$ cat config.mk
export PLATFORM = asap7
export DESIGN_NAME = viterbi_tag_reorder
export DESIGN_NICKNAME = d
export VERILOG_FILES = /design/src/rtl/viterbi_tag_reorder.sv
export SDC_FILE = /design/constraint.sdc
export NUM_CORES = 1
export LEC_CHECK = 0
export ABC_AREA = 1
export BUFFER_PORTS_ARGS = -buffer_cell BUFx2_ASAP7_75t_R
export CORE_UTILIZATION = 30
export CORNER = WC
export CTS_BUF_LIST = BUFx4_ASAP7_75t_R BUFx8_ASAP7_75t_R BUFx16f_ASAP7_75t_R
export CTS_CLUSTER_SIZE = 40
export DETAILED_ROUTE_END_ITERATION = 8
export GPL_ROUTABILITY_DRIVEN = 0
export SLEW_MARGIN = 10
export SYNTH_ARGS = -nofsm -noshare
export SYNTH_HDL_FRONTEND = slang
export SYNTH_SLANG_ARGS = --single-unit
$ cat constraint.sdc
# times in ps, capacitances in fF
create_clock -name clk -period 551 [get_ports clk]
set_input_delay 110.2 -clock clk [delete_from_list [all_inputs] [get_ports clk]]
set_output_delay 110.2 -clock clk [all_outputs]
set_load 10 [all_outputs]
$ cat src/rtl/viterbi_tag_reorder.sv
// rtl/viterbi_tag_reorder.sv - reorders backtrace POS tags into sentence order; optional stats counters under TAG_REORDER_STATS_EN
module viterbi_tag_reorder #(
    parameter int word_num     = 16,
    parameter int word_num_bit = 4,
    parameter int POS_num      = 11,
    parameter int POS_num_bit  = 4
) (
    input  logic                    clk,
    input  logic                    reset,
    input  logic                    tag_valid,
    input  logic [word_num_bit-1:0] tag_key,
    input  logic [POS_num_bit-1:0]  tag_pos,
    input  logic                    tag_last,
    input  logic                    tag_error,
    output logic                    in_ready,
    output logic                    out_valid,
    input  logic                    out_ready,
    output logic [word_num_bit-1:0] out_key,
    output logic [POS_num_bit-1:0]  out_pos,
    output logic                    out_last,
    output logic                    seq_err,
    output logic [7:0]              sent_cnt,
    output logic [7:0]              err_cnt
);

    typedef enum logic {
        COLLECT = 1'b0,
        DRAIN   = 1'b1
    } state_t;

    // One extra bit so the legal-tag limit can be compared without truncation.
    localparam logic [POS_num_bit:0] pos_limit = POS_num[POS_num_bit:0];

    state_t                  state, state_next;
    logic [POS_num_bit-1:0]  mem [word_num];
    logic [word_num-1:0]     filled, filled_next, filled_upd, need_mask;
    logic [word_num_bit-1:0] max_key, max_next, max_upd;
    logic [word_num_bit-1:0] rd_ptr, rd_next;
    logic                    bad, bad_next, bad_upd;
    logic                    complete, mem_we, seq_err_next;

    // Sentence view as it would look after absorbing the current tag.
    always_comb begin
        filled_upd = filled | (word_num'(1) << tag_key);
        max_upd    = (tag_key > max_key) ? tag_key : max_key;
        bad_upd    = bad | filled[tag_key] | ({1'b0, tag_pos} >= pos_limit);
        need_mask  = '0;
        for (int i = 0; i < word_num; i++) begin
            need_mask[i] = (i <= int'(max_upd));
        end
        complete   = &(filled_upd | ~need_mask);
    end

    // Next-state logic: collect tags, judge the sentence on tag_last, drain in key order.
    always_comb begin
        state_next   = state;
        filled_next  = filled;
        max_next     = max_key;
        bad_next     = bad;
        rd_next      = rd_ptr;
        mem_we       = 1'b0;
        seq_err_next = 1'b0;
        case (state)
            COLLECT: begin
                if (tag_valid) begin
                    if (tag_error) begin
                        filled_next  = '0;
                        max_next     = '0;
                        bad_next     = 1'b0;
                        seq_err_next = 1'b1;
                    end else begin
                        mem_we      = 1'b1;
                        filled_next = filled_upd;
                        max_next    = max_upd;
                        bad_next    = bad_upd;
                        if (tag_last) begin
                            if (bad_upd || !complete) begin
                                filled_next  = '0;
                                max_next     = '0;
                                bad_next     = 1'b0;
                                seq_err_next = 1'b1;
                            end else begin
                                state_next = DRAIN;
                                rd_next    = '0;
                            end
                        end
                    end
                end
            end
            DRAIN: begin
                // Tags arriving while draining cannot be stored without corrupting the output.
                if (tag_valid) begin
                    seq_err_next = 1'b1;
                end
                if (out_ready) begin
                    if (rd_ptr == max_key) begin
                        filled_next = '0;
                        max_next    = '0;
                        bad_next    = 1'b0;
                        rd_next     = '0;
                        state_next  = COLLECT;
                    end else begin
                        rd_next = rd_ptr + 1'b1;
                    end
                end
            end
            default: state_next = COLLECT;
        endcase
    end

    // Control and bookkeeping registers.
    always_ff @(posedge clk or posedge reset) begin
        if (reset) begin
            state   <= COLLECT;
            filled  <= '0;
            max_key <= '0;
            bad     <= 1'b0;
            rd_ptr  <= '0;
            seq_err <= 1'b0;
        end else begin
            state   <= state_next;
            filled  <= filled_next;
            max_key <= max_next;
            bad     <= bad_next;
            rd_ptr  <= rd_next;
            seq_err <= seq_err_next;
        end
    end

    // Tag storage; contents are only meaningful where filled is set, so no reset.
    always_ff @(posedge clk) begin
        if (mem_we) begin
            mem[tag_key] <= tag_pos;
        end
    end

    assign in_ready  = (state == COLLECT);
    assign out_valid = (state == DRAIN);
    assign out_key   = rd_ptr;
    assign out_pos   = out_valid ? mem[rd_ptr] : '0;
    assign out_last  = out_valid && (rd_ptr == max_key);

`ifdef TAG_REORDER_STATS_EN
    logic [7:0] sent_q, err_q;

    // Free-running wrap-around statistics.
    always_ff @(posedge clk or posedge reset) begin
        if (reset) begin
            sent_q <= '0;
            err_q  <= '0;
        end else begin
            if (out_valid && out_ready && out_last) begin
                sent_q <= sent_q + 8'd1;
            end
            if (seq_err_next) begin
                err_q <= err_q + 8'd1;
            end
        end
    end

    assign sent_cnt = sent_q;
    assign err_cnt  = err_q;
`else
    assign sent_cnt = '0;
    assign err_cnt  = '0;
`endif

endmodule

# Yosys cells after proc, flatten, opt, wreduce, memory -nomap -nowiden
# Memories as Yosys holds them, arrays and structs flattened.
# Index checks and enable logic that the tools add are counted.
[word_totals] regBits=27 latchBits=0 ramBits=64 mem_bits_ro=0 inputBits=14 output_inout_bits=28 elab_cells=96 memories=1
[op_classes] addsub=1 multipliers=0 div_mod_pow=0 n_lt_le_gt_ge=18 n_eq_ne=7 shifts=1 n_mux=50 bitwise_logic=6 n_reduce_logical=6
[memory_table] memory="mem" words=16 word_bits=4 rd=1 rd_ports_with_merged_regs=0 write_ports=1 line="35" rtl="logic [POS_num_bit-1:0] mem [word_num];"
[ops] cell="$mux 16" count=6
[ops] cell="$mux 4" count=14
[ops] cell="$le 4x4->1 const A" count=8
[ops] cell="$or 16x16->16" count=2
[ops] cell="$pmux 16 s2" count=1
[ops] cell="$mux 1" count=23
[ops] cell="$le 3x4->1 const A" count=4
[ops] cell="$not 16->16" count=1
[ops] cell="$pmux 4 s2" count=2
[ops] cell="$reduce_and 16->1" count=1
[ops] cell="$shl 1x4->16 const A" count=1
[ops] cell="$ne 2x2->1 const B" count=5
[ops] cell="$le 2x4->1 const A" count=2
[ops] cell="$pmux 1 s2" count=3
[ops] cell="$lt 4x5->1 const B" count=1
[ops] cell="$reduce_and 5->1" count=1
[ops] cell="$add 4x1->4 const B" count=1
[ops] cell="$bmux 1 s4" count=1
[ops] cell="$eq 4x4->1" count=1
[ops] cell="$ge 4x4->1 const B" count=1
[ops] cell="$gt 4x4->1" count=1
[ops] cell="$le 1x4->1 const A" count=1
[ops] cell="$reduce_and 3->1" count=1
[ops] cell="$ne 2x1->1 const B" count=1
[ops] cell="other kinds (5)" count=6

# Longest topological paths before layout
# Gate-level depths: netlist of the first run.
[logic_depth] word_depth=13 depth_mapped=15 ltp_nobuf=13

# Worst setup path after synthesis of the first run
# OpenSTA, ideal clock, no wires.
[synth_path] kind="register to register" from="register state (netlist: out_valid)" to="memory mem[10][0]" setup_ps=29.3 arrival_time_ps=658.2 slack_ps=-136.5 stages_incl_launch_ff=9 path_buffers=1 synth_period_minus_slack_ps=687.5 path_cell_list="DFFASRHQNx1 INVx1 NOR2x1 AND2x2 INVx1 BUFx2 NOR2x1 NOR2x1 AO21x1"
[synth_via] elab_chain_len=3
[synth_rtl] element="start, declared" line="34" rtl="state_t state, state_next;"
[synth_rtl] element="start signal, assigned" line="121" rtl="state <= state_next;"
[synth_rtl] element="$mux 1" line="63" rtl="case (state)"
[synth_rtl] element="$mux 1" line="132" rtl="if (mem_we) begin"
[synth_rtl] element="$mux 1 (implied by the code)" line="133" rtl="mem[tag_key] <= tag_pos;"
[synth_rtl] element="end, declared" line="35"
# No other way between the ends.

# Final worst setup path of the first run
[layout_path] from="register rd_ptr[0] (netlist: out_key[0])" to="output out_pos[1]"
[layout_via] elab_chain_len=2
[layout_rtl] element="start, declared" line="38" rtl="logic [word_num_bit-1:0] rd_ptr, rd_next;"
[layout_rtl] element="start signal, assigned" line="125" rtl="rd_ptr <= rd_next;"
[layout_rtl] element="$mem_v2 16x4"
[layout_rtl] element="$mux 4" line="140" rtl="assign out_pos = out_valid ? mem[rd_ptr] : '0;"
[layout_rtl] element="end, declared" line="19" rtl="output logic [POS_num_bit-1:0] out_pos,"
# No other way between the ends.

==> results of run 1 <==
## repair_timing
item	CTS	global route
gates resized for setup	53	5
cloned	0	1
setup buffers	9	2
pin swaps	31	11
hold endpoints to repair	0	0
hold buffers	0	0
endpoints found under the setup margin	31	32
## registers in the layout, summed over array words and instances, names as in the netlist
signal,cells
mem,64
filled,16
max_key,4
out_key,4
bad,1
out_valid,1
seq_err,1
## power by group through the flow
stage,Clock (mW),Sequential [mW],Combinational [mW]
after floorplan,0,0.203,0.113
after global placement,0,0.205,0.129
after detailed placement,0,0.205,0.130
after CTS,0.100,0.200,0.137
after global routing,0.105,0.201,0.144
final,0.0991,0.199,0.138
## cell families after synthesis
logic type,synth area share
and+or+nand+nor,0.300
DFF,0.331
buffers and inverters,0.0898
xor gates and xnor gates,0.0129
other,0.00100
AOI/OAI and AO/OA,0.265
## layer usage
layer | GRT usage | share of wire | vias to the layer above
M7 | 0 | 0 | -
M6 | 0 | 0 | 0
M5 | 0.0158 | 0.018 | 0
M4 | 0.0102 | 0.050 | 33
M3 | 0.132 | 0.48 | 219
M2 | 0.164 | 0.45 | 3445
M1 | - | - | 2538
## synth_stat cells, drive strengths merged
cell       count  area [um2]
OAI22          1       0.146
AND4           1       0.102
TIELO          1      0.0437
DFFASRHQN     27        10.2
AO22           4       0.525
NAND2         97        8.72
OA21          20        2.04
AOI21         35        4.08
AO21          94        8.22
NOR3           4       0.642
AND3           2       0.175
NOR2         116        10.4
DFFHQN        64        18.7
TIEHI          1      0.0437
AOI221         3       0.612
XOR2           3       0.481
OAI21         50        5.83
OR2           11        1.17
XNOR2          4       0.642
INV           62        2.83
AND2          32        2.86
AO32           8       0.933
NAND3         11        1.90
AOI22          4       0.583
BUF           52        5.00
OA211          1       0.117
OR3            2       0.175
## metrics by stage
step / hold WS, ps / area (um2) / total power, mW
floorplan: 94.0 / 90.4 / 0.316
global placement: 96.5 / 99.6 / 0.335
detailed placement: 96.2 / 99.6 / 0.335
CTS: 37.9 / 104 / 0.437
global route: 35.4 / 105 / 0.451
finish: 43.2 / 105 / 0.437
## worst paths after layout
path                                 start    endpoint  slack [ps]  cells after the start
worst max-delay path            out_key[0]  out_pos[1]         -58                      7
worst min-delay path             tag_valid     seq_err          43                      2
worst max register to register  max_key[2]  max_key[3]         -22                     13
worst min register to register   mem[3][0]   mem[3][0]          96                      2
max in group asynchronous            reset  max_key[1]         448                      2
min in group asynchronous            reset   out_valid          51                      2
## worst max-delay path: stages, from the launching register on
cell         delay (ps)
DFFASRHQNx1         118
INVx2                43
BUFx3                55
NAND2x1              17
AO32x1               46
AO22x1               42
OA21x2               42
BUFx6f               36
## cell type report
cell class / instances / area share
clock inverter: 4 / 0.00557
tie: 43 / 0.0180
timing repair buffer: 147 / 0.125
sequential: 91 / 0.276
inverter: 62 / 0.0283
tap: 124 / 0.0346
multi-input combinational: 503 / 0.498
clock buffer: 12 / 0.0145
==> run summary, run 1 <==
status - finished with violations
failing checks - setup timing
clock buffer depth - 2
Post-Layout Cell Count - 986
placed insts - 958
Die ar. - 363 um2
htree depth - 3
WL/cell - 1.96 um
Sw Ratio - 0.329
clock skew - 8.93 ps
Sequential Area - 28.9 um2
Post-layout nets - 871
total gr overflow - 0
MaxCap Viol Count - 0
post-synthesis cell area - 87.2 um2
filler cell count - 1425
M2 wire length - 871 um
Comb pwr share - 0.316
Final Cycle Share - 1.10
most common cell after layout, fill and taps aside - BUFx2
pin count of the biggest net entering global routing - 32
leak pwr - 1240 nW
Port Buf Inserts - 25
worst slew pin tran - 196 ps
Slew Limit Fails - 0
CP max FO - 8
Clock Power Share - 0.227
DIE WIDTH - 19.0 um
Cell Int Power - 0.292 mW
CP required - 441 ps
Setup CP Type - reg2out
Mapped Cells - 710
mean number of vias per cell - 6.32
Yosys reg bits - 91
row count - 62
Final Hold Viols - 0
PD cells - 4170 nW/um2
Slew headroom - 0.387
Initial Util - 0.306
Worst-Skew Late Latency - 100 ps
DRT Wirelength - 1.94 mm
Routed Antenna Nets - 0
Critical Path Start Type - flop
Seq/Total Area, Yosys - 0.331
DIE HEIGHT - 19.0 um
vias - 6235
initial DRC count - 94
Post-Syn Area per Cell - 0.123 um2
Setup Total Neg Slack - -625 ps
first-pass GRT wire length - 3.02 mm
Switching Power - 0.144 mW
CTS buffer count - 9
Pre-antenna DRT Iters - 4
CORE AREA - 285 um2
CP arrival - 499 ps
clock root cell - BUFx4
DRC viols - 0
f_max - 1640 MHz
# IOs - 42
M4 WL - 96 um
post-synth cell types - 38
RSZ-0062 raised after global routing - true
CTS tree - done
Post-DP HPWL - 1.48 mm
Layout area overhead - 20.0%
most frequent cells in the layout - BUFx2, NOR2x1, AO21x1, NAND2x1, DFFHQNx1
GRT Resource Usage Total - 0.0664
vias in the first global route - 5690
clock-pin slew on the worst setup and hold paths - 42 ps
type of the most critical hold path - in2reg
register share of total power - 0.457
Period minus WS final - 609 ps
final setup vio count - 30
clock sinks - 91
PnR worst setup slack - -57.8 ps
multi-input combinational cell area - 52.1 um2
ANT cells - 0
Final Util - 0.367
crit end category - output port
Setup WS pre-CTS - -47.6 ps
proportion of layout cells with a drive suffix above 1 - 0.326
Max VDD drop - 1660 uV
yosys warns - 1
DR WL M3 - 935 um
(Power assumes the default switching activity.)
==> run 2, diff against run 1 <==
--- a/config.mk
+++ b/config.mk
@@ -13,6 +13,7 @@
 export CTS_CLUSTER_SIZE = 40
 export DETAILED_ROUTE_END_ITERATION = 8
 export GPL_ROUTABILITY_DRIVEN = 0
+export PLACE_DENSITY = 0.58
 export SLEW_MARGIN = 10
 export SYNTH_ARGS = -nofsm -noshare
 export SYNTH_HDL_FRONTEND = slang
==> run 2 against run 1 <==
Compared with the run above: the flow still finishes with violations (setup timing); cell count shrank 0.10%; global-route usage rose by 0.20 points; non-clock buffer count decreased by 1; fmax rose by 2.8%; power hardly changed; cell area rose by 0.60%; combinational power barely moved; utilization rose by 0.22 points; routed wire length is 3.2% higher; clock power barely moved; register-to-register slack worse by 6 ps.
==> run summary, run 2 (same netlist as run 1, synthesis figures left out) <==
status - finished with violations
failing checks - setup timing
Largest register FFs - 64 (unchanged)
CP arrival - 482 ps (-16 ps)
Routed Antenna Nets - 0 (unchanged)
Slew Limit Fails - 0 (unchanged)
htree depth - 3 (unchanged)
Cell Int Power - 0.289 mW (-0.86%)
most common cell after layout, fill and taps aside - NOR2x1
Slew headroom - 0.361 (-0.0263)
Setup WS pre-CTS - -51.4 ps (-3.83 ps)
Regs by FF count - mem: 64 flops, filled: 16 flops
worst slew pin tran - 204 ps (+8.40 ps)
Port Buf Inserts - 25 (unchanged)
Die ar. - 363 um2 (unchanged)
Final Cycle Share - 1.08 (-0.0296)
Post-DP Area - 99.1 um2 (-0.50%)
CP max FO - 10 (+2)
clock skew - 8.57 ps (-0.361 ps)
DIE WIDTH - 19.0 um (unchanged)
clock-pin slew on the worst setup and hold paths - 47 ps (+5 ps)
Final Util - 0.370 (+0.00220)
Setup Total Neg Slack - -797 ps (-171 ps)
Layout area overhead - 20.7%
Pre-antenna DRT Iters - 4 (unchanged)
DIE HEIGHT - 19.0 um (unchanged)
vias in the first global route - 5768 (+1.4%)
mean number of vias per cell - 6.43 (+1.6%)
Overall Power - 0.436 mW (about the same)
clock buffer depth - 2 (unchanged)
f_max - 1690 MHz (+2.8%)
DRT Wirelength - 2.00 mm (+3.2%)
Setup CP Type - reg2out
MaxCap Viol Count - 0 (unchanged)
Initial Util - 0.306 (unchanged)
Critical Path Start Type - flop
Period minus WS final - 593 ps (-16.3 ps)
pin count of the biggest net entering global routing - 28 (-13%)
Switching Power - 0.146 mW (+1.6%)
leak pwr - 1270 nW (+2.8%)
ANT cells - 0 (unchanged)
register share of total power - 0.457 (about the same)
CP required - 441 ps (about the same)
WL/cell - 2.03 um (+3.3%)
Comb pwr share - 0.314 (-0.002)
Worst-Skew Late Latency - 100 ps (about the same)
crit end category - output port
DRC viols - 0 (unchanged)
vias - 6329 (+1.5%)
most frequent cells in the layout - NOR2x1, AO21x1, BUFx2, NAND2x1, DFFHQNx1
Sw Ratio - 0.334 (+0.00549)
CORE AREA - 285 um2 (unchanged)
clock sinks - 91 (unchanged)
initial DRC count - 100 (+6.4%)
Largest Register - mem
# IOs - 42 (unchanged)
CTS tree - done
PD cells - 4150 nW/um2 (-0.63%)
row count - 62 (unchanged)
final setup vio count - 31 (+3.3%)
Max VDD drop - 1450 uV (-13%)
final non-filler cell area - 105 um2 (+0.60%)
first-pass GRT wire length - 3.09 mm (+2.1%)
Post-CTS Hold Fix Bufs - 0 (unchanged)
CTS buffer count - 9 (unchanged)
total gr overflow - 0 (unchanged)
Post-DP HPWL - 1.53 mm (+3.0%)
proportion of layout cells with a drive suffix above 1 - 0.326 (+0.000379)
Final Hold Viols - 0 (unchanged)
GRT Resource Usage Total - 0.0684 (+0.00203)
type of the most critical hold path - in2reg
PnR worst setup slack - -41.5 ps (+16.3 ps)
Clock Power Share - 0.229 (+0.002)
clock root cell - BUFx4
Post-layout nets - 870 (-0.11%)
RSZ-0062 raised after global routing - true
run 2: changes by cell type in the layout (fill, tap and decap cells not counted), moves of 2 or more:
cell,change
AO22x2,+2
INVx3,+2
CKINVDCx5p33,+2
BUFx3,-4
AO22x1,-2
BUFx2,-4
BUFx12f,+3
BUFx6f,+6
BUFx10,-2
run 2: worst max-delay path, cell delays in order (launching register included):
cell	delay, ps
DFFASRHQNx1	94
BUFx6f	38
INVx6	18
BUFx12f	31
OA21x2	37
AO32x1	46
AO22x2	42
OA21x2	38
BUFx6f	35
run 2: metal layers:
metal | track usage | routed length [um] | up-vias
M2 | 0.164 | 863 | 3502
M5 | 0.0184 | 41 | 0
M7 | 0 | 0 | -
M6 | 0 | 0 | 0
M4 | 0.0110 | 121 | 40
M3 | 0.138 | 973 | 251
M1 | - | - | 2536
run 2: worst paths after layout:
kind	startpoint	endpoint	slack (ps)	depth (start not counted)
worst min-delay path	tag_valid	seq_err	40	2
min in group asynchronous	reset	seq_err	48	2
worst min register to register	mem[0][3]	mem[0][3]	96	2
worst max register to register	max_key[1]	filled[6]	-28	14
worst max-delay path	out_key[0]	out_pos[2]	-42	8
max in group asynchronous	reset	filled[11]	444	2
run 2: repair_timing:
| action | CTS | global route |
|---|---|---|
| setup buffers | 13 | 5 |
| pin swaps | 22 | 19 |
| setup endpoints to repair | 32 | 31 |
| cloned | 3 | 1 |
| gates resized for setup | 59 | 9 |
run 2: per-stage QoR:
stage,std cells,hold slack [ps]
6_report,985,39.6
4_1_cts,980,36.7
3_3_place_gp,949,95.9
3_5_place_dp,949,95.8
2_1_floorplan,751,94.0
5_1_grt,985,33.6
run 2: final cells by class:
cell class              instances  area (um2)
clock buffers                  11        1.41
clock inverters                 5       0.889
fillers                      1394         180
inverters                      62        3.00
multi-input cells             503        51.9
flip-flops and latches         91        28.9
well taps                     124        3.62
tie cells                      43        1.88
repair buffers                146        13.7
run 2: power groups by stage:
| stage | clock [mW] | sequential [mW] | combinational (mW) |
|---|---|---|---|
| after global routing | 0.106 | 0.201 | 0.144 |
| after detailed placement | 0 | 0.205 | 0.130 |
| final | 0.100 | 0.199 | 0.137 |
| after floorplan | 0 | 0.203 | 0.113 |
| after global placement | 0 | 0.206 | 0.129 |
| after CTS | 0.101 | 0.199 | 0.136 |
